This design was run with a modified .lib file in place of the original IHP SG13G2 PDK's. Gate delays, capacitances and power were changed (see the excerpt below), so these are not the results of the original IHP SG13G2. The PDK's .lef, .gds and wire RC files are unchanged.

`config.mk`:
```
export PLATFORM = ihp-sg13g2
export DESIGN_NAME = mcp300x_scan
export DESIGN_NICKNAME = d
export VERILOG_FILES = /design/src/rtl/mcp300x_scan.sv
export SDC_FILE = /design/constraint.sdc
export NUM_CORES = 1
export LEC_CHECK = 0
export BUFFER_PORTS_ARGS = -buffer_cell sg13g2_buf_2
export CAP_MARGIN = 25
export CORE_MARGIN = 20
export CORE_UTILIZATION = 57
export CTS_BUF_LIST = sg13g2_buf_2 sg13g2_buf_4 sg13g2_buf_8
export DETAILED_ROUTE_END_ITERATION = 6
export LIB_FILES = /design/modified/sg13g2_stdcell_typ_1p20V_25C.lib
export PLACE_DENSITY = 0.83
export RECOVER_POWER = 100
export SETUP_SLACK_MARGIN = 0.02
export SLEW_MARGIN = 10
export SYNTH_ARGS = -nofsm -noshare
export SYNTH_HDL_FRONTEND = slang
export SYNTH_SLANG_ARGS = --single-unit
export TNS_END_PERCENT = 20
```
`constraint.sdc`:
```
create_clock -name CLK50 -period 1.6 [get_ports CLK50]
set_input_delay 0.08 -clock CLK50 [delete_from_list [all_inputs] [get_ports CLK50]]
set_output_delay 0.08 -clock CLK50 [all_outputs]
set_load 0.02 [all_outputs]
```
`src/rtl/mcp300x_scan.sv`:
```
// Scanning SPI master for MCP3004/MCP3008 10-bit ADCs: masked channel sweep, SGL/DIFF select,
// power-of-two averaging and per-channel result strobes. SCLK is a registered output on CLK50.
module mcp300x_scan #(
    parameter int unsigned CHANNELS = 8,
    parameter int unsigned CLK_DIV  = 13,
    parameter int unsigned AVG_LOG2 = 0,
    parameter bit          DIFF     = 1'b0
) (
    input  logic                     CLK50,
    input  logic                     reset_n,
    input  logic                     en,
    input  logic [CHANNELS-1:0]      chan_mask,
    input  logic                     SPI_IN,
    output logic                     SPI_OUT,
    output logic                     SCLK,
    output logic                     CS_n,
    output logic [CHANNELS-1:0][9:0] adc_out,
    output logic [CHANNELS-1:0]      adc_valid,
    output logic                     frame_done,
    output logic                     busy
);

    localparam int unsigned CntW   = $clog2(2 * CLK_DIV);
    localparam int unsigned AccW   = 10 + AVG_LOG2;
    localparam int unsigned NsW    = (AVG_LOG2 > 0) ? AVG_LOG2 : 1;
    localparam int unsigned NumAvg = 1 << AVG_LOG2;

    typedef enum logic [2:0] {StIdle, StSetup, StShift, StHold, StStore} state_e;

    state_e                     state_q;
    logic [CntW-1:0]            cnt_q;
    logic [4:0]                 bit_q;
    logic [2:0]                 ch_q;
    logic [CHANNELS-1:0]        mask_q;
    logic [NsW-1:0]             nsamp_q;
    logic [AccW-1:0]            acc_q;
    logic [9:0]                 rx_q;
    logic [1:0]                 sync_q;
    logic                       sclk_q;
    logic                       cs_n_q;
    logic                       spi_out_q;
    logic [CHANNELS-1:0][9:0]   adc_out_q;
    logic [CHANNELS-1:0]        valid_q;
    logic                       frame_q;
    logic [23:0]                tx_w;
    logic [2:0]                 next_ch_w;

    // Lowest enabled channel at or after start, wrapping; start is returned if none is enabled.
    function automatic logic [2:0] find_chan(input logic [CHANNELS-1:0] mask,
                                             input logic [2:0] start);
        logic [2:0]  res;
        logic [2:0]  idx;
        logic        found;
        int unsigned c;
        res   = start;
        found = 1'b0;
        for (int unsigned i = 0; i < CHANNELS; i++) begin
            c   = (32'(start) + i) % CHANNELS;
            idx = 3'(c);
            if (!found && mask[idx]) begin
                res   = idx;
                found = 1'b1;
            end
        end
        return res;
    endfunction

    assign tx_w      = {8'h01, ~DIFF, ch_q, 4'b0000, 8'h00};
    assign next_ch_w = (32'(ch_q) == CHANNELS - 1) ? 3'd0 : 3'(ch_q + 3'd1);

    always_ff @(posedge CLK50 or negedge reset_n) begin
        if (!reset_n) begin
            state_q   <= StIdle;
            cnt_q     <= '0;
            bit_q     <= '0;
            ch_q      <= '0;
            mask_q    <= '0;
            nsamp_q   <= '0;
            acc_q     <= '0;
            rx_q      <= '0;
            sync_q    <= '0;
            sclk_q    <= 1'b0;
            cs_n_q    <= 1'b1;
            spi_out_q <= 1'b0;
            adc_out_q <= '0;
            valid_q   <= '0;
            frame_q   <= 1'b0;
        end else begin
            sync_q  <= {sync_q[0], SPI_IN};
            valid_q <= '0;
            frame_q <= 1'b0;
            unique case (state_q)
                StIdle: begin
                    if (en && (|chan_mask)) begin
                        ch_q      <= find_chan(chan_mask, ch_q);
                        mask_q    <= chan_mask;
                        cs_n_q    <= 1'b0;
                        cnt_q     <= '0;
                        spi_out_q <= 1'b0;
                        state_q   <= StSetup;
                    end
                end
                StSetup: begin
                    if (cnt_q == CntW'(CLK_DIV - 1)) begin
                        cnt_q   <= '0;
                        bit_q   <= '0;
                        state_q <= StShift;
                    end else begin
                        cnt_q <= cnt_q + 1'b1;
                    end
                end
                StShift: begin
                    if (cnt_q == CntW'(CLK_DIV - 1)) begin
                        cnt_q <= '0;
                        if (!sclk_q) begin
                            sclk_q <= 1'b1;
                            rx_q   <= {rx_q[8:0], sync_q[1]};
                        end else begin
                            sclk_q <= 1'b0;
                            if (bit_q == 5'd23) begin
                                cs_n_q    <= 1'b1;
                                spi_out_q <= 1'b0;
                                state_q   <= StHold;
                            end else begin
                                bit_q     <= bit_q + 5'd1;
                                spi_out_q <= tx_w[5'd22 - bit_q];
                            end
                        end
                    end else begin
                        cnt_q <= cnt_q + 1'b1;
                    end
                end
                StHold: begin
                    if (cnt_q == CntW'(2 * CLK_DIV - 1)) begin
                        cnt_q <= '0;
                        acc_q <= acc_q + AccW'(rx_q);
                        // An averaging burst stays on its channel regardless of en.
                        if (nsamp_q == NsW'(NumAvg - 1)) begin
                            state_q <= StStore;
                        end else begin
                            nsamp_q <= nsamp_q + 1'b1;
                            cs_n_q  <= 1'b0;
                            state_q <= StSetup;
                        end
                    end else begin
                        cnt_q <= cnt_q + 1'b1;
                    end
                end
                StStore: begin
                    adc_out_q[ch_q] <= 10'(acc_q >> AVG_LOG2);
                    valid_q[ch_q]   <= 1'b1;
                    frame_q         <= ~|((mask_q >> ch_q) >> 1);
                    acc_q           <= '0;
                    nsamp_q         <= '0;
                    ch_q            <= find_chan(chan_mask, next_ch_w);
                    if (en && (|chan_mask)) begin
                        mask_q  <= chan_mask;
                        cs_n_q  <= 1'b0;
                        state_q <= StSetup;
                    end else begin
                        state_q <= StIdle;
                    end
                end
                default: state_q <= StIdle;
            endcase
        end
    end

    assign SPI_OUT    = spi_out_q;
    assign SCLK       = sclk_q;
    assign CS_n       = cs_n_q;
    assign adc_out    = adc_out_q;
    assign adc_valid  = valid_q;
    assign frame_done = frame_q;
    assign busy       = (state_q != StIdle);

endmodule

```
`ihp-sg13g2_excerpts/config.mk`:
```
# Excerpt of ihp-sg13g2/config.mk
# The design's config.mk overrides what is set with ?=.
export DONT_USE_CELLS += \
sg13g2_lgcp_1 \
sg13g2_sighold \
sg13g2_slgcp_1 \
sg13g2_dfrbp_2
export IO_PLACER_V ?= Metal2
export IO_PLACER_H ?= Metal3
export CORE_MARGIN ?= 17.5
export PLACE_DENSITY ?= 0.65
export MIN_ROUTING_LAYER    ?= Metal2
export MAX_ROUTING_LAYER    ?= Metal5
```
`ihp-sg13g2_excerpts/tech.lef`:
```
# Excerpt of ihp-sg13g2/lef/sg13g2_tech.lef
LAYER Metal2
  TYPE ROUTING ;
  DIRECTION VERTICAL ;
  PITCH 0.48 ;
  WIDTH 0.20 ;
END Metal2
LAYER Metal3
  TYPE ROUTING ;
  DIRECTION HORIZONTAL ;
  PITCH 0.42 ;
  WIDTH 0.20 ;
END Metal3
LAYER Metal4
  TYPE ROUTING ;
  DIRECTION VERTICAL ;
  PITCH 0.48 ;
  WIDTH 0.20 ;
END Metal4
LAYER Metal5
  TYPE ROUTING ;
  DIRECTION HORIZONTAL ;
  PITCH 0.42 ;
  WIDTH 0.20 ;
END Metal5
# Excerpt of ihp-sg13g2/lef/sg13g2_stdcell.lef
SITE CoreSite
  CLASS CORE ;
  SIZE 0.48 BY 3.78 ;
END CoreSite
```
`ihp-sg13g2_excerpts/setRC.tcl`:
```
# Excerpt of ihp-sg13g2/setRC.tcl
# kohm/um and pF/um, for estimates until the routed wires are extracted.
set_layer_rc -layer Metal2 -resistance 2.53519E-03 -capacitance 1.69121E-04
set_layer_rc -layer Metal3 -resistance 1.54329E-03 -capacitance 1.82832E-04
set_layer_rc -layer Metal4 -resistance 6.31424E-04 -capacitance 1.66454E-04
set_layer_rc -layer Metal5 -resistance 6.84051E-04 -capacitance 8.57431E-05
set_wire_rc -signal -resistance 2.07259E-03 -capacitance 1.73072E-04
set_wire_rc -clock -resistance 2.48603E-03 -capacitance 1.44812E-04
```
`ihp-sg13g2_excerpts/modified/cells.lib`:
```
/* Modified .lib (not the original IHP SG13G2 values) */
/* An excerpt, not the whole library; the values are the modified ones that the flow read. It holds,
   for a selection of cell families, the type with the most instances after synthesis of run 1. It
   also covers part of the worst setup path after layout of run 1. Delay tables are given for some
   arcs of that path, cut to the rows and columns near its slews and loads. Where several tables fit
   an arc's edges, the slowest sets its delay; tables that set no delay on this path are left out.
   The other tables are samples, cut to their first index points. Other cells, attributes and tables
   are omitted. */
/* /design/modified/sg13g2_stdcell_typ_1p20V_25C.lib (modified) */
library (sg13g2_stdcell_typ_1p20V_25C) {
  delay_model : table_lookup;
  capacitive_load_unit (1,pf);
  leakage_power_unit : "1pW";
  time_unit : "1ns";
  voltage_unit : "1V";
  nom_voltage : 1.2;
  power_lut_template (POWER_7x7ds1) {
    variable_1 : input_transition_time;
    variable_2 : total_output_net_capacitance;
  }
  lu_table_template (TIMING_DELAY_7x7ds1) {
    variable_1 : input_net_transition;
    variable_2 : total_output_net_capacitance;
  }
  power_lut_template (passive_POWER_7x1ds1) {
    variable_1 : input_transition_time;
  }
  cell (sg13g2_a21oi_1) {
    area : 9.072;
    cell_leakage_power : 279.324;
    pin (Y) {
      direction : "output";
      function : "!((A1*A2)+B1)";
    }
    pin (A1) {
      direction : "input";
      capacitance : 0.00274267;
      rise_capacitance : 0.00271719;
      fall_capacitance : 0.00276815;
    }
    pin (A2) {
      direction : "input";
      capacitance : 0.00277504;
      rise_capacitance : 0.0028172;
      fall_capacitance : 0.00273288;
    }
    pin (B1) {
      direction : "input";
      capacitance : 0.00261924;
      rise_capacitance : 0.00268341;
      fall_capacitance : 0.00255509;
    }
  }
  cell (sg13g2_a221oi_1) {
    area : 14.5152;
    pin (Y) {
      direction : "output";
      function : "!((A1*A2)+(B1*B2)+C1)";
      timing () {
        related_pin : "B2";
        timing_sense : negative_unate;
        timing_type : combinational;
        when : "(A1 * !A2 * B1 * !C1)";
        cell_rise (TIMING_DELAY_7x7ds1) {
          index_1 ("0.0186, 0.0966, 0.174");
          index_2 ("0.001, 0.0234, 0.039");
          values ( \
            "0.095529, 0.273141, 0.395296", \
            "0.121278, 0.300455, 0.422907", \
            "0.140165, 0.324263, 0.446864" \
          );
        }
      }
    }
    pin (A1) {
      direction : "input";
      capacitance : 0.00269956;
      rise_capacitance : 0.00267654;
      fall_capacitance : 0.00272258;
    }
    pin (A2) {
      direction : "input";
      capacitance : 0.00273225;
      rise_capacitance : 0.00277619;
      fall_capacitance : 0.00268831;
    }
    pin (B1) {
      direction : "input";
      capacitance : 0.00266132;
      rise_capacitance : 0.00265375;
      fall_capacitance : 0.00266889;
    }
    pin (B2) {
      direction : "input";
      capacitance : 0.00274874;
      rise_capacitance : 0.00280758;
      fall_capacitance : 0.00268991;
    }
    pin (C1) {
      direction : "input";
      capacitance : 0.00259887;
      rise_capacitance : 0.00266937;
      fall_capacitance : 0.00252837;
    }
  }
  cell (sg13g2_and2_1) {
    area : 9.072;
    cell_leakage_power : 284.853;
    pin (X) {
      direction : "output";
      function : "(A*B)";
    }
    pin (A) {
      direction : "input";
      capacitance : 0.00205947;
      rise_capacitance : 0.00206094;
      fall_capacitance : 0.002058;
    }
    pin (B) {
      direction : "input";
      capacitance : 0.00205426;
      rise_capacitance : 0.0020975;
      fall_capacitance : 0.00201102;
    }
  }
  cell (sg13g2_and4_1) {
    area : 14.5152;
    pin (X) {
      direction : "output";
      function : "(A*B*C*D)";
      timing () {
        related_pin : "D";
        timing_sense : positive_unate;
        timing_type : combinational;
        cell_fall (TIMING_DELAY_7x7ds1) {
          index_1 ("0.0186, 0.0966");
          index_2 ("0.001, 0.0234, 0.039");
          values ( \
            "0.0634308, 0.113627, 0.143553", \
            "0.0969595, 0.147569, 0.177511" \
          );
        }
      }
    }
    pin (A) {
      direction : "input";
      capacitance : 0.00191951;
      rise_capacitance : 0.00190868;
      fall_capacitance : 0.00193034;
    }
    pin (B) {
      direction : "input";
      capacitance : 0.00202159;
      rise_capacitance : 0.00204951;
      fall_capacitance : 0.00199366;
    }
    pin (C) {
      direction : "input";
      capacitance : 0.00201786;
      rise_capacitance : 0.00205333;
      fall_capacitance : 0.0019824;
    }
    pin (D) {
      direction : "input";
      capacitance : 0.00202431;
      rise_capacitance : 0.00206742;
      fall_capacitance : 0.0019812;
    }
  }
  cell (sg13g2_buf_1) {
    area : 7.2576;
    cell_leakage_power : 145.618;
    pin (X) {
      direction : "output";
      function : "A";
      timing () {
        related_pin : "A";
        timing_sense : positive_unate;
        timing_type : combinational;
        cell_fall (TIMING_DELAY_7x7ds1) {
          index_1 ("0.0186, 0.0966");
          index_2 ("0.001, 0.0234, 0.039");
          values ( \
            "0.0495364, 0.101418, 0.134208", \
            "0.0803524, 0.133608, 0.16646" \
          );
        }
      }
    }
    pin (A) {
      direction : "input";
      capacitance : 0.00181071;
      rise_capacitance : 0.00183418;
      fall_capacitance : 0.00178724;
    }
  }
  cell (sg13g2_dfrbpq_1) {
    area : 48.9888;
    cell_leakage_power : 1133.35;
    pin (Q) {
      direction : "output";
      function : "IQ";
    }
    pin (CLK) {
      direction : "input";
      capacitance : 0.00227114;
      rise_capacitance : 0.00243487;
      fall_capacitance : 0.00208012;
      internal_power () {
        rise_power (passive_POWER_7x1ds1) {
          index_1 ("0.0186, 0.0966, 0.174");
          values ( \
            "0.0130352, 0.0125794, 0.0126105" \
          );
        }
      }
    }
    pin (D) {
      direction : "input";
      capacitance : 0.00116409;
      rise_capacitance : 0.00115581;
      fall_capacitance : 0.00117237;
    }
    pin (RESET_B) {
      direction : "input";
      capacitance : 0.00417106;
      rise_capacitance : 0.0041792;
      fall_capacitance : 0.00416427;
    }
    ff (IQ,IQN) {
      clear : "RESET_B'";
      clocked_on : "CLK";
      next_state : "D";
    }
  }
  cell (sg13g2_dfrbpq_2) {
    area : 50.8032;
    pin (Q) {
      direction : "output";
      function : "IQ";
      timing () {
        related_pin : "CLK";
        timing_sense : non_unate;
        timing_type : rising_edge;
        cell_fall (TIMING_DELAY_7x7ds1) {
          index_1 ("0.0186, 0.0966");
          index_2 ("0.001, 0.0468");
          values ( \
            "0.15512, 0.213127", \
            "0.190067, 0.248007" \
          );
        }
      }
    }
    pin (CLK) {
      direction : "input";
      capacitance : 0.00227883;
      rise_capacitance : 0.00244284;
      fall_capacitance : 0.00208748;
    }
    pin (D) {
      direction : "input";
      capacitance : 0.00116709;
      rise_capacitance : 0.00115893;
      fall_capacitance : 0.00117526;
    }
    pin (RESET_B) {
      direction : "input";
      capacitance : 0.00420719;
      rise_capacitance : 0.00421569;
      fall_capacitance : 0.00420011;
    }
    ff (IQ,IQN) {
      clear : "RESET_B'";
      clocked_on : "CLK";
      next_state : "D";
    }
  }
  cell (sg13g2_inv_1) {
    area : 5.4432;
    cell_leakage_power : 148.058;
    pin (Y) {
      direction : "output";
      function : "!(A)";
      timing () {
        related_pin : "A";
        timing_sense : negative_unate;
        timing_type : combinational;
        cell_rise (TIMING_DELAY_7x7ds1) {
          index_1 ("0.0186, 0.0966, 0.174");
          index_2 ("0.001, 0.0234");
          values ( \
            "0.0135727, 0.056032", \
            "0.02629, 0.0840701", \
            "0.0326431, 0.10628" \
          );
        }
      }
    }
    pin (A) {
      direction : "input";
      capacitance : 0.00263805;
      rise_capacitance : 0.00268566;
      fall_capacitance : 0.00259045;
    }
  }
  cell (sg13g2_mux2_1) {
    area : 18.144;
    cell_leakage_power : 443.41;
    pin (X) {
      direction : "output";
      function : "(!S*A0)+(S*A1)";
      timing () {
        related_pin : "A0";
        timing_sense : positive_unate;
        timing_type : combinational;
        cell_rise (TIMING_DELAY_7x7ds1) {
          index_1 ("0.0186, 0.0966, 0.174");
          index_2 ("0.001, 0.0234, 0.039");
          values ( \
            "0.0552114, 0.104564, 0.135585", \
            "0.0800298, 0.129615, 0.160704", \
            "0.0969185, 0.147128, 0.178316" \
          );
        }
      }
      internal_power () {
        related_pin : "S";
        rise_power (POWER_7x7ds1) {
          index_1 ("0.0186, 0.0966, 0.174");
          index_2 ("0.001, 0.0234");
          values ( \
            "0.014069, 0.0146589", \
            "0.0139274, 0.0144874", \
            "0.0138791, 0.0143293" \
          );
        }
      }
    }
    pin (A0) {
      direction : "input";
      capacitance : 0.0030308;
      rise_capacitance : 0.00307708;
      fall_capacitance : 0.00298451;
    }
    pin (A1) {
      direction : "input";
      capacitance : 0.00314422;
      rise_capacitance : 0.00319032;
      fall_capacitance : 0.00309813;
    }
    pin (S) {
      direction : "input";
      capacitance : 0.00550484;
      rise_capacitance : 0.00555528;
      fall_capacitance : 0.00545439;
    }
  }
  cell (sg13g2_nand2_1) {
    area : 7.2576;
    cell_leakage_power : 155.179;
    pin (Y) {
      direction : "output";
      function : "!(A*B)";
    }
    pin (A) {
      direction : "input";
      capacitance : 0.00274163;
      rise_capacitance : 0.00278126;
      fall_capacitance : 0.00270201;
    }
    pin (B) {
      direction : "input";
      capacitance : 0.00282921;
      rise_capacitance : 0.00294123;
      fall_capacitance : 0.00271719;
    }
  }
  cell (sg13g2_nand4_1) {
    area : 10.8864;
    pin (Y) {
      direction : "output";
      function : "!(A*B*C*D)";
      timing () {
        related_pin : "B";
        timing_sense : negative_unate;
        timing_type : combinational;
        cell_fall (TIMING_DELAY_7x7ds1) {
          index_1 ("0.0186, 0.0966, 0.174");
          index_2 ("0.001, 0.0234");
          values ( \
            "0.0776333, 0.271626", \
            "0.105844, 0.306535", \
            "0.125934, 0.339639" \
          );
        }
      }
    }
    pin (A) {
      direction : "input";
      capacitance : 0.00272748;
      rise_capacitance : 0.00275735;
      fall_capacitance : 0.0026976;
    }
    pin (B) {
      direction : "input";
      capacitance : 0.00285982;
      rise_capacitance : 0.00295163;
      fall_capacitance : 0.00276801;
    }
    pin (C) {
      direction : "input";
      capacitance : 0.00287762;
      rise_capacitance : 0.0029815;
      fall_capacitance : 0.00277373;
    }
    pin (D) {
      direction : "input";
      capacitance : 0.00284937;
      rise_capacitance : 0.00296521;
      fall_capacitance : 0.00273355;
    }
  }
  cell (sg13g2_nor2_1) {
    area : 7.2576;
    cell_leakage_power : 160.872;
    pin (Y) {
      direction : "output";
      function : "!(A+B)";
    }
    pin (A) {
      direction : "input";
      capacitance : 0.00294946;
      rise_capacitance : 0.00292181;
      fall_capacitance : 0.0029771;
    }
    pin (B) {
      direction : "input";
      capacitance : 0.00283149;
      rise_capacitance : 0.00290299;
      fall_capacitance : 0.00275998;
    }
  }
  cell (sg13g2_nor3_2) {
    area : 16.3296;
    pin (Y) {
      direction : "output";
      function : "!(A+B+C)";
      timing () {
        related_pin : "B";
        timing_sense : negative_unate;
        timing_type : combinational;
        cell_fall (TIMING_DELAY_7x7ds1) {
          index_1 ("0.174, 0.3294");
          index_2 ("0.001, 0.0468");
          values ( \
            "0.0769492, 0.182716", \
            "0.0996584, 0.243819" \
          );
        }
      }
    }
    pin (A) {
      direction : "input";
      capacitance : 0.0055869;
      rise_capacitance : 0.00552309;
      fall_capacitance : 0.00565071;
    }
    pin (B) {
      direction : "input";
      capacitance : 0.00557925;
      rise_capacitance : 0.00557765;
      fall_capacitance : 0.00558084;
    }
    pin (C) {
      direction : "input";
      capacitance : 0.00540469;
      rise_capacitance : 0.00557086;
      fall_capacitance : 0.00523852;
    }
  }
  cell (sg13g2_o21ai_1) {
    area : 9.072;
    cell_leakage_power : 310.268;
    pin (Y) {
      direction : "output";
      function : "!((A1+A2)*B1)";
      timing () {
        related_pin : "A1";
        timing_sense : negative_unate;
        timing_type : combinational;
        cell_rise (TIMING_DELAY_7x7ds1) {
          index_1 ("0.0186, 0.0966");
          index_2 ("0.001, 0.0234");
          values ( \
            "0.0421101, 0.140885", \
            "0.0600694, 0.1613" \
          );
        }
      }
      internal_power () {
        related_pin : "B1";
        rise_power (POWER_7x7ds1) {
          index_1 ("0.0186, 0.0966");
          index_2 ("0.001, 0.0234, 0.039");
          values ( \
            "0.00165709, 0.00215961, 0.00215215", \
            "0.00150703, 0.00192866, 0.00196679" \
          );
        }
      }
    }
    pin (A1) {
      direction : "input";
      capacitance : 0.00286582;
      rise_capacitance : 0.00294455;
      fall_capacitance : 0.00278708;
    }
    pin (A2) {
      direction : "input";
      capacitance : 0.00283951;
      rise_capacitance : 0.00299841;
      fall_capacitance : 0.00268061;
    }
    pin (B1) {
      direction : "input";
      capacitance : 0.00272819;
      rise_capacitance : 0.00280468;
      fall_capacitance : 0.00265169;
    }
  }
  cell (sg13g2_or2_1) {
    area : 9.072;
    cell_leakage_power : 249.322;
    pin (X) {
      direction : "output";
      function : "(A+B)";
    }
    pin (A) {
      direction : "input";
      capacitance : 0.00219719;
      rise_capacitance : 0.00218878;
      fall_capacitance : 0.00220559;
    }
    pin (B) {
      direction : "input";
      capacitance : 0.00204444;
      rise_capacitance : 0.00209057;
      fall_capacitance : 0.00199829;
    }
  }
  cell (sg13g2_or3_1) {
    area : 12.7008;
    pin (X) {
      direction : "output";
      function : "(A+B+C)";
      timing () {
        related_pin : "A";
        timing_sense : positive_unate;
        timing_type : combinational;
        cell_rise (TIMING_DELAY_7x7ds1) {
          index_1 ("0.0186, 0.0966");
          index_2 ("0.001, 0.0234, 0.039");
          values ( \
            "0.0522907, 0.10708, 0.142485", \
            "0.085408, 0.140516, 0.175889" \
          );
        }
      }
    }
    pin (A) {
      direction : "input";
      capacitance : 0.00230886;
      rise_capacitance : 0.00231828;
      fall_capacitance : 0.00229946;
    }
    pin (B) {
      direction : "input";
      capacitance : 0.00224959;
      rise_capacitance : 0.0022823;
      fall_capacitance : 0.00221688;
    }
    pin (C) {
      direction : "input";
      capacitance : 0.00213874;
      rise_capacitance : 0.00222446;
      fall_capacitance : 0.00205303;
    }
  }
  cell (sg13g2_xnor2_1) {
    area : 14.5152;
    cell_leakage_power : 471.336;
    pin (Y) {
      direction : "output";
      function : "!(A^B)";
      timing () {
        related_pin : "A";
        timing_sense : non_unate;
        timing_type : combinational;
        cell_rise (TIMING_DELAY_7x7ds1) {
          index_1 ("0.0186, 0.0966");
          index_2 ("0.001, 0.0234, 0.039");
          values ( \
            "0.042429, 0.145404, 0.215551", \
            "0.0639115, 0.170495, 0.240926" \
          );
        }
      }
    }
    pin (A) {
      direction : "input";
      capacitance : 0.00432878;
      rise_capacitance : 0.00435433;
      fall_capacitance : 0.00430322;
    }
    pin (B) {
      direction : "input";
      capacitance : 0.003918;
      rise_capacitance : 0.0039344;
      fall_capacitance : 0.0039016;
    }
  }
}
```
# results with the modified .lib
Use of the excerpt's cells after synthesis of run 1
{"lib_cell": "dfrbpq_1", "count": 137, "area_um2": 6711.5}
{"lib_cell": "mux2_1", "count": 87, "area_um2": 1578.5}
{"lib_cell": "nand2_1", "count": 87, "area_um2": 631.4}
{"lib_cell": "o21ai_1", "count": 73, "area_um2": 662.3}
{"lib_cell": "buf_1", "count": 53, "area_um2": 384.7}
{"lib_cell": "nor2_1", "count": 33, "area_um2": 239.5}
{"lib_cell": "a21oi_1", "count": 25, "area_um2": 226.8}
{"lib_cell": "inv_1", "count": 25, "area_um2": 136.1}
{"lib_cell": "xnor2_1", "count": 9, "area_um2": 130.6}
{"lib_cell": "a221oi_1", "count": 8, "area_um2": 116.1}
{"lib_cell": "and2_1", "count": 8, "area_um2": 72.6}
{"lib_cell": "nand4_1", "count": 6, "area_um2": 65.3}
{"lib_cell": "or2_1", "count": 5, "area_um2": 45.4}
{"lib_cell": "or3_1", "count": 4, "area_um2": 50.8}
{"lib_cell": "and4_1", "count": 2, "area_um2": 29.0}
{"lib_cell": "nor3_2", "count": 1, "area_um2": 16.3}
{"lib_cell": "types not in the excerpt (20)", "count": 124, "area_um2": 1558.3}
{"lib_cell": "all cells", "count": 687, "area_um2": 12655.2}

Cell delays on the worst setup path of the routed design of run 1
With extracted wires. A load is pins plus wire; the timer also models wire resistance, so a delay can differ from the table's value at that load.
{"block": "layout_path_start", "kind": "reg2reg", "launch_clk_at_ns": 0.2550}
{"lib_cell": "dfrbpq_2", "arc": "CLK->Q", "edge_in_out": "rise->fall", "wire_delay_in_ns": 0.0000, "in_slew_ns": 0.0195, "fanout": 5, "load_cap_pF": 0.0281, "cell_delay_ns": 0.1896, "t_out_ns": 0.4446}
{"lib_cell": "a22oi_1", "arc": "A2->Y", "edge_in_out": "fall->rise", "wire_delay_in_ns": 0.0001, "in_slew_ns": 0.0516, "fanout": 2, "load_cap_pF": 0.0078, "cell_delay_ns": 0.1017, "t_out_ns": 0.5465}
{"lib_cell": "or3_1", "arc": "A->X", "edge_in_out": "rise->rise", "wire_delay_in_ns": 0.0001, "in_slew_ns": 0.0926, "fanout": 3, "load_cap_pF": 0.0114, "cell_delay_ns": 0.1093, "t_out_ns": 0.6559}
{"lib_cell": "nand3_1", "arc": "A->Y", "edge_in_out": "rise->fall", "wire_delay_in_ns": 0.0001, "in_slew_ns": 0.0464, "fanout": 3, "load_cap_pF": 0.0135, "cell_delay_ns": 0.1433, "t_out_ns": 0.7993}
{"lib_cell": "a221oi_1", "arc": "B2->Y", "edge_in_out": "fall->rise", "wire_delay_in_ns": 0.0002, "in_slew_ns": 0.1454, "fanout": 2, "load_cap_pF": 0.0132, "cell_delay_ns": 0.2323, "t_out_ns": 1.0318}
{"lib_cell": "nor3_2", "arc": "B->Y", "edge_in_out": "rise->fall", "wire_delay_in_ns": 0.0002, "in_slew_ns": 0.2030, "fanout": 6, "load_cap_pF": 0.0212, "cell_delay_ns": 0.1307, "t_out_ns": 1.1628}
{"lib_cell": "buf_1", "arc": "A->X", "edge_in_out": "fall->fall", "wire_delay_in_ns": 0.0004, "in_slew_ns": 0.0869, "fanout": 1, "load_cap_pF": 0.0035, "cell_delay_ns": 0.0824, "t_out_ns": 1.2456}
{"lib_cell": "and4_1", "arc": "D->X", "edge_in_out": "fall->fall", "wire_delay_in_ns": 0.0000, "in_slew_ns": 0.0218, "fanout": 1, "load_cap_pF": 0.0098, "cell_delay_ns": 0.0846, "t_out_ns": 1.3302}
{"lib_cell": "nor4_2", "arc": "C->Y", "edge_in_out": "fall->rise", "wire_delay_in_ns": 0.0001, "in_slew_ns": 0.0360, "fanout": 1, "load_cap_pF": 0.0079, "cell_delay_ns": 0.1562, "t_out_ns": 1.4865}
{"lib_cell": "nand4_1", "arc": "B->Y", "edge_in_out": "rise->fall", "wire_delay_in_ns": 0.0001, "in_slew_ns": 0.1435, "fanout": 1, "load_cap_pF": 0.0036, "cell_delay_ns": 0.1418, "t_out_ns": 1.6285}
{"lib_cell": "a21o_1", "arc": "A1->X", "edge_in_out": "fall->fall", "wire_delay_in_ns": 0.0000, "in_slew_ns": 0.0976, "fanout": 1, "load_cap_pF": 0.0043, "cell_delay_ns": 0.1171, "t_out_ns": 1.7456}
{"block": "layout_path_end", "t_arrival_ns": 1.7456, "required_ns": 1.7495, "slack_ns": 0.0038}

# results with the modified .lib
==> results.yml, run 1 <==
finish:
  fin_nets: 906
  postLayoutCellArea_sq_um: 15000
  syn_to_final_growth_pct: 18.5
  antenna_cells: 0
  fin_cells: 901
  fin_util_pct: 70.2
  drive_above_1_share_pct: 9.77
yosys:
  avgSynthCellArea_sq_um: 18.4
  yosysMostFrequentCell: "dfrbpq_1"
  netlist_area_sq_um: 12700
  synth-seq-area-share_pct: 53.0
  yosys.area.top_type: "dfrbpq_1"
  ys_seq_elements: 137
  ys.flop_type: "dfrbpq_1"
  synth_fp_nets: 699
  synth.distinct_cells: 36
  synth_area_leaders: "dfrbpq_1 (53%), mux2_1 (12%), o21ai_1 (5.2%), nand2_1 (5.0%), buf_1 (3.0%)"
  synth_common_cells: "dfrbpq_1 (137), mux2_1 (87), nand2_1 (87), o21ai_1 (73), buf_1 (53)"
  netlist_instances: 687
  ys.warnings.count: 1
  yosys.area.top_type_share_pct: 53.0
cts:
  clkTransAtPathRegs_ps: 20
  cts-root-buf: "buf_8"
  numCtsBuffers: 49
  cts_tree: "done"
  clk_latency_ps: 260
  cts.sinks: 137
  cts-root-to-sink-buffers: 3
  cts-htree-levels: 5
placement:
  dpl_cell_area_sq_um: 13700
  gp_congestion: 0.567
  hpwl_mm: 19.5
  io_buffers: 104
  place_inst: 814
pwr:
  cellPowerDensity_nw_per_um2: 645
  peakVddDrop_mv: 3.95
  p_leak_uw: 0.816
worst_hold_path:
  hp-class: "primary input to register"
  min_from: "chan_mask[1]"
  hold_path_depth: 2
  hold-path-endpoint: "mask_q[1]$_DFFE_PN0P_"
floorplanning:
  coreArea_sq_um: 21400
  tap_cells: 0
  die-area_sq_um: 35700
  die_h_microns: 189
  rows: 38
  start_util_pct: 59.2
  die_width_microns: 189
  ioPinCount: 105
sta:
  post-route-period-util_pct: 99.8
  skew_ps: 8.05
  fin_tns_setup_ps: 0
  tightest_slew_ps: 381
  timing_hold_violations_final: 0
  period_minus_slack_ps: 1600
  timing.fmax_mhz: 627
  drv_fanout: 1
  setup-violations-final: 0
  drv_slew: 0
  slew_headroom_pct: 84.8
  rsz0062_at_grt: "true"
worst_setup_path:
  worstPathMaxFanout: 6
  arrival_ps: 1750
  crit_path_start_kind: "register"
  regToRegSetupSlack_ps: 4
  cp.required_ps: 1750
  endpoint_kind: "register"
  worstReg2RegEnd: "acc_q[8]$_DFFE_PN0P_"
  timing.rr.start: "rx_q[1]$_DFFE_PN0P_"
  critPathKind: "register to register"
  reg2reg_depth: 10
grt:
  overflow: 0
  grt_usage_pct: 9.96
  antenna_found_initial: 0
  grt_start_max_net_pins: 17
  first_global_vias: 5901
  grt_pass1_wl_mm: 41.8
status:
  violations: "max-fanout violations"
  status: "finished with violations"
detailed_routing:
  routed_wl_mm: 27.1
  first_pass_iters: 5
  detail_route.iter0.violations: 369
  postRouteAntennaNets: 0
  vias_per_cell: 6.69
  drc: 0
  num_vias: 6030
  post_drt_wl_per_cell_microns: 30.1
run:
  maxCapViolCount: 0
## cells by family (layout without fill, tap and decap cells)
group           count (synthesis)  count (layout)  synth area share, %
flops                         137             137                 53.0
simple gates                  228             228                 15.7
buf+inv                        93             307                 5.91
compound gates                120             120                 9.26
xor+xnor                       16              16                 1.84
mux                            93              93                 14.3
## cells in the final DEF, fill, tap and decap left out, types with 4 or more instances in the layout
cell / instances
buf_1: 199
dfrbpq_1: 130
mux2_1: 86
nand2_1: 84
o21ai_1: 73
buf_8: 49
inv_1: 34
nor2_1: 33
a21oi_1: 25
buf_2: 18
nand3_1: 17
nor3_1: 17
nand2b_1: 16
nor4_1: 9
xnor2_1: 9
and2_1: 8
nor2b_1: 8
a221oi_1: 8
xor2_1: 7
a22oi_1: 7
dfrbpq_2: 7
nand4_1: 6
a21o_1: 6
mux4_1: 6
dlygate4sd3_1: 6
or2_1: 5
or3_1: 4
and3_1: 4
## layer usage
layer / GRT usage [%] / wire length, microns / vias up / share of wire [%]
Metal5: 0 / 49 / - / 0.18
Metal4: 0.211 / 1320 / 4 / 4.9
Metal3: 15.5 / 12100 / 257 / 44
Metal2: 25.2 / 13700 / 2870 / 50
Metal1: - / - / 2899 / -
## flip-flops by register name (all words and copies together) (netlist names), 2 cells and up
register   count
state_q        3
adc_out       80
sync_q         2
ch_q           3
rx_q          10
adc_valid      8
cnt_q          5
mask_q         7
bit_q          5
acc_q         10
## final cells by class
cell class	count	area [sq um]
Sequential cell	137	6720
Fill cell	972	6380
Inverter	25	136
Clock buffer	49	1160
Clock inverter	9	49.0
Multi-Input combinational cell	457	5210
Timing Repair Buffer	224	1720
## through the flow
step,total power [uW],setup WS (ps),hold slack (ps)
2_1_floorplan,5660,172,110
3_3_place_gp,5750,93.2,167
3_5_place_dp,5760,4.43,168
4_1_cts,9660,7.59,1.38
5_1_grt,9870,-175,2.24
6_report,9680,3.84,19.1
## worst max-delay path, cell delays in order, from the launching register on
cell and delay [ps]:
dfrbpq_2 190, a22oi_1 100, or3_1 110, nand3_1 140
a221oi_1 230, nor3_2 130, buf_1 80, and4_1 80
nor4_2 160, nand4_1 140, a21o_1 120
## worst max path at each step
stage	cells after the start	slack (ps)	end	start
floorplan	10	170	ch_q[1]$_DFFE_PN0P_	ch_q[0]$_DFFE_PN0P_
global placement	11	90	ch_q[2]$_DFFE_PN0P_	ch_q[1]$_DFFE_PN0P_
detailed placement	9	4	ch_q[1]$_DFFE_PN0P_	ch_q[0]$_DFFE_PN0P_
CTS	10	8	ch_q[1]$_DFFE_PN0P_	ch_q[0]$_DFFE_PN0P_
global route	10	-180	acc_q[8]$_DFFE_PN0P_	acc_q[1]$_DFFE_PN0P_
finish	10	4	acc_q[8]$_DFFE_PN0P_	rx_q[1]$_DFFE_PN0P_
## power breakdown
group | switching [uW] | total, uW | internal (uW)
combinational | 157 | 286 | 128
clock | 1020 | 3920 | 2910
sequential | 6.14 | 5470 | 5460
total | 1180 | 9680 | 8500
## what timing repair did
item / CTS / global route
endpoints found under the setup margin: 4 / 11
hold buffers: 3 / 3
setup buffers: 1 / 22
pin swaps: 3 / 14
endpoints found under the hold margin: 3 / 3
gates resized for setup: 3 / 16
Power figures use the tool's default switching activity.
==> inputs of run 2 (changes only) <==
--- a/config.mk
+++ b/config.mk
@@ -7,7 +7,6 @@
 export LEC_CHECK = 0
 export BUFFER_PORTS_ARGS = -buffer_cell sg13g2_buf_2
 export CAP_MARGIN = 25
-export CORE_MARGIN = 20
 export CORE_UTILIZATION = 57
 export CTS_BUF_LIST = sg13g2_buf_2 sg13g2_buf_4 sg13g2_buf_8
 export DETAILED_ROUTE_END_ITERATION = 6
# results with the modified .lib
==> results.yml, run 2 (synthesis results as in run 1) <==
status:
  status: "finished with violations"
  violations: "max-fanout violations"
detailed_routing:
  vias_per_cell: 6.63
  post_drt_wl_per_cell_microns: 29.4
  first_pass_iters: 5
  routed_wl_mm: 26.1
  drc: 0
  detail_route.iter0.violations: 479
  postRouteAntennaNets: 0
  num_vias: 5896
placement:
  gp_congestion: 0.535
  io_buffers: 104
  pre_cts_ws_ps: -8.11
  place_inst: 814
  hpwl_mm: 19.2
  dpl_cell_area_sq_um: 13700
sta:
  drv_slew: 0
  layout_setup_ws_ps: 29.7
  post-route-period-util_pct: 98.1
  timing_hold_violations_final: 0
  setup-violations-final: 0
  rsz0062_at_grt: "true"
  timing.fmax_mhz: 637
  period_minus_slack_ps: 1570
  skew_ps: 9.18
  tightest_slew_ps: 302
  slew_headroom_pct: 88.0
  fin_tns_setup_ps: 0
  drv_fanout: 1
cts:
  cts-htree-levels: 5
  clk_latency_ps: 260
  cts.sinks: 137
  numCtsBuffers: 49
  cts-root-buf: "buf_8"
  cts-root-to-sink-buffers: 3
  clkTransAtPathRegs_ps: 20
  cts_tree: "done"
grt:
  first_global_vias: 5714
  grt_start_max_net_pins: 17
  antenna_found_initial: 0
  grt_pass1_wl_mm: 40.7
  overflow: 0
  grt_usage_pct: 10.3
worst_setup_path:
  crit_path_start_kind: "register"
  worstPathMaxFanout: 6
  endpoint_kind: "register"
  arrival_ps: 1700
  critPathKind: "register to register"
  cp.required_ps: 1730
floorplanning:
  ioPinCount: 105
  rows: 39
  die_h_microns: 184
  die-area_sq_um: 33900
  coreArea_sq_um: 21900
  start_util_pct: 57.9
  die_width_microns: 184
  tap_cells: 0
finish:
  fillers: 990
  syn_to_final_growth_pct: 17.8
  final-seq-area_sq_um: 6720
  drive_above_1_share_pct: 8.89
  fin_nets: 894
  multi_input_area_sq_um: 5210
  largest_reg_flops: 80
  fin_cells: 889
  layout_common_cells: "buf_1 (192), dfrbpq_1 (135), mux2_1 (87)"
  final_common_cell: "buf_1"
  postLayoutCellArea_sq_um: 14900
  fin_util_pct: 68.2
  antenna_cells: 0
pwr:
  cellPowerDensity_nw_per_um2: 646
  p_leak_uw: 0.873
  peakVddDrop_mv: 10.4
worst_hold_path:
  hp-class: "primary input to register"
run:
  maxCapViolCount: 0
## run 2: through the flow
stage / total power (uW) / hold slack, ps
final: 9640 / 16.9
after global routing: 9840 / 2.07
after CTS: 9620 / 0.941
after floorplan: 5660 / 110
after global placement: 5740 / 167
after detailed placement: 5760 / 166
## run 2: area by class of cell
| class | instances | area share (%) |
|---|---|---|
| Multi-Input combinational cell | 457 | 35.0 |
| Clock buffer | 49 | 7.75 |
| Sequential cell | 137 | 45.0 |
| Clock inverter | 9 | 0.329 |
| Inverter | 25 | 0.913 |
| Timing Repair Buffer | 212 | 11.0 |
## run 2: timing repair
action / 4_1_cts / 5_1_grt
hold endpoints to repair: 2 / 1
resized for setup: 1 / 13
hold buffers: 2 / 1
setup buffers: 0 / 14
pin swaps: 0 / 9
endpoints found under the setup margin: 1 / 5
## run 2: worst max-delay path, cell delays in order, from the launching register on
cell and delay, ps:
dfrbpq_1 190, buf_4 120, mux2_1 130, mux2_1 120
a21oi_2 130, nor2b_2 180, nand3_1 170, nor4_2 200
nor4_1 80, a221oi_1 120
## run 2: path summary, 6_finish.rpt
kind,start,to,slack [ps],cells after the start
max,ch_q[0]$_DFFE_PN0P_,ch_q[1]$_DFFE_PN0P_,30,9
max reg2reg,ch_q[0]$_DFFE_PN0P_,ch_q[1]$_DFFE_PN0P_,30,9
min,chan_mask[2],mask_q[2]$_DFFE_PN0P_,20,2
min in group asynchronous,reset_n,SCLK$_DFFE_PN0P_,270,2
max in group asynchronous,reset_n,adc_out[20]$_DFFE_PN0P_,850,4
min reg2reg,sync_q[0]$_DFF_PN0_,sync_q[1]$_DFF_PN0_,200,0
## run 2: where the power goes
part | internal, uW | switching, uW | total, uW
Sequential | 5460 | 5.45 | 5470
Clock | 2900 | 982 | 3890
Combinational | 129 | 158 | 286
## run 2: routing by layer
| layer | vias up | wire length (microns) | global-route usage, % |
|---|---|---|---|
| Metal5 | - | 61 | 0 |
| Metal2 | 2737 | 13400 | 26.9 |
| Metal3 | 272 | 10900 | 15.1 |
| Metal1 | 2881 | - | - |
| Metal4 | 6 | 1680 | 0.757 |
==> inputs of run 3 (changes only) <==
--- a/config.mk
+++ b/config.mk
@@ -10,6 +10,7 @@
 export CORE_UTILIZATION = 57
 export CTS_BUF_LIST = sg13g2_buf_2 sg13g2_buf_4 sg13g2_buf_8
 export DETAILED_ROUTE_END_ITERATION = 6
+export HOLD_SLACK_MARGIN = 0.02
 export LIB_FILES = /design/modified/sg13g2_stdcell_typ_1p20V_25C.lib
 export PLACE_DENSITY = 0.83
 export RECOVER_POWER = 100
# results with the modified .lib
==> results.yml, run 3 (synthesis results as in run 1) <==
status:
  status: "finished with violations"
  violations: "max-fanout violations"
pwr:
  peakVddDrop_mv: 10.3
  p_leak_uw: 0.870
  cellPowerDensity_nw_per_um2: 644
grt:
  use_metal2_pct: 26.9
  overflow: 0
  top_usage_layer: "Metal2"
  use_metal4_pct: 0.757
  grt_pass1_wl_mm: 40.8
  grt_start_max_net_pins: 17
  grt_usage_pct: 10.4
  use_metal3_pct: 15.1
  first_global_vias: 5739
  antenna_found_initial: 0
sta:
  drv_fanout: 1
  hold_slack_ps: 23.6
  slew_headroom_pct: 88.0
  rsz0062_at_grt: "true"
  period_minus_slack_ps: 1570
  layout_setup_ws_ps: 33.0
  drv_slew: 0
  skew_ps: 9.23
  post-route-period-util_pct: 97.9
  tightest_slew_ps: 301
  timing.fmax_mhz: 638
  timing_hold_violations_final: 0
  setup-violations-final: 0
cts:
  cts_tree: "done"
  cts-root-to-sink-buffers: 3
  cts-htree-levels: 5
  numCtsBuffers: 49
  clkTransAtPathRegs_ps: 20
  cts-root-buf: "buf_8"
  clk_latency_ps: 260
  cts.sinks: 137
worst_setup_path:
  endpoint_kind: "register"
  worstReg2RegEnd: "ch_q[1]$_DFFE_PN0P_"
  worstPathMaxFanout: 6
  crit_path_start_kind: "register"
  cp.required_ps: 1730
  arrival_ps: 1700
  reg2reg_depth: 9
  regToRegSetupSlack_ps: 30
  critPathKind: "register to register"
  timing.rr.start: "ch_q[0]$_DFFE_PN0P_"
finish:
  fillers: 981
  largest_reg_flops: 80
  layout_common_cells: "buf_1 (192), dfrbpq_1 (135), mux2_1 (87)"
  final-seq-area_sq_um: 6720
  syn_to_final_growth_pct: 18.4
  antenna_cells: 0
  fin_util_pct: 68.5
  fin_nets: 898
  final_common_cell: "buf_1"
  fin_cells: 893
  drive_above_1_share_pct: 8.85
  multi_input_area_sq_um: 5210
floorplanning:
  start_util_pct: 57.9
  die_width_microns: 184
  ioPinCount: 105
  rows: 39
  die-area_sq_um: 33900
  die_h_microns: 184
  tap_cells: 0
  coreArea_sq_um: 21900
detailed_routing:
  first_pass_iters: 5
  routed_wl_mm: 26.1
  vias_per_cell: 6.63
  postRouteAntennaNets: 0
  detail_route.iter0.violations: 498
  drc: 0
  num_vias: 5922
  post_drt_wl_per_cell_microns: 29.3
placement:
  pre_cts_ws_ps: -8.11
  hpwl_mm: 19.2
  gp_congestion: 0.535
  place_inst: 814
  io_buffers: 104
worst_hold_path:
  hp-class: "primary input to register"
  hold-path-endpoint: "mask_q[6]$_DFFE_PN0P_"
  hold_path_depth: 2
  min_from: "chan_mask[6]"
run:
  maxCapViolCount: 0
run 3: changes by cell type in the layout (fill, tap and decap cells not counted), sizes merged:
cell / change
dlygate4sd3: +4
run 3: metal layers:
| layer | wire, microns | share of wire, % |
|---|---|---|
| Metal2 | 13400 | 51 |
| Metal3 | 10900 | 42 |
| Metal4 | 1690 | 6.5 |
| Metal5 | 99 | 0.38 |
run 3: layout make-up:
cell class              count  area share, %
inverters                  25          0.909
clock buffers              49           7.72
repair buffers            216           11.4
clock inverters             9          0.327
flip-flops and latches    137           44.8
multi-input cells         457           34.8
run 3: where the power goes:
group / switching [uW] / total, uW / internal (uW)
sequential: 5.60 / 5470 / 5460
clock: 983 / 3890 / 2900
combinational: 157 / 293 / 135
total: 1150 / 9650 / 8500
run 3: per-stage QoR:
step	total power, uW	setup TNS [ps]	area [sq um]
after floorplan	5660	0	12700
after global placement	5740	0	13700
after detailed placement	5760	-8.11	13700
after CTS	9630	0	15000
after global routing	9850	-98.8	15000
final	9650	0	15000
run 3: timing repair:
item / in CTS / in global routing
resized for setup: 1 / 13
setup buffers: 0 / 14
pin swaps: 0 / 9
hold endpoints to repair: 7 / 0
hold buffers: 7 / 0
setup endpoints to repair: 1 / 5
run 3: worst max-delay path, cell delays in order (launching register included):
cell	delay, ps
dfrbpq_1	190
buf_4	130
mux2_1	130
mux2_1	120
a21oi_2	120
nor2b_2	180
nand3_1	160
nor4_2	200
nor4_1	80
a221oi_1	120
run 3: worst max-delay path by stage:
stage / start / end / slack [ps]
4_1_cts: ch_q[1]$_DFFE_PN0P_ / ch_q[0]$_DFFE_PN0P_ / 30
6_report: ch_q[0]$_DFFE_PN0P_ / ch_q[1]$_DFFE_PN0P_ / 30
3_3_place_gp: ch_q[1]$_DFFE_PN0P_ / ch_q[0]$_DFFE_PN0P_ / 110
3_5_place_dp: ch_q[1]$_DFFE_PN0P_ / ch_q[0]$_DFFE_PN0P_ / -8
2_1_floorplan: ch_q[0]$_DFFE_PN0P_ / ch_q[1]$_DFFE_PN0P_ / 170
5_1_grt: ch_q[0]$_DFFE_PN0P_ / ch_q[1]$_DFFE_PN0P_ / -60
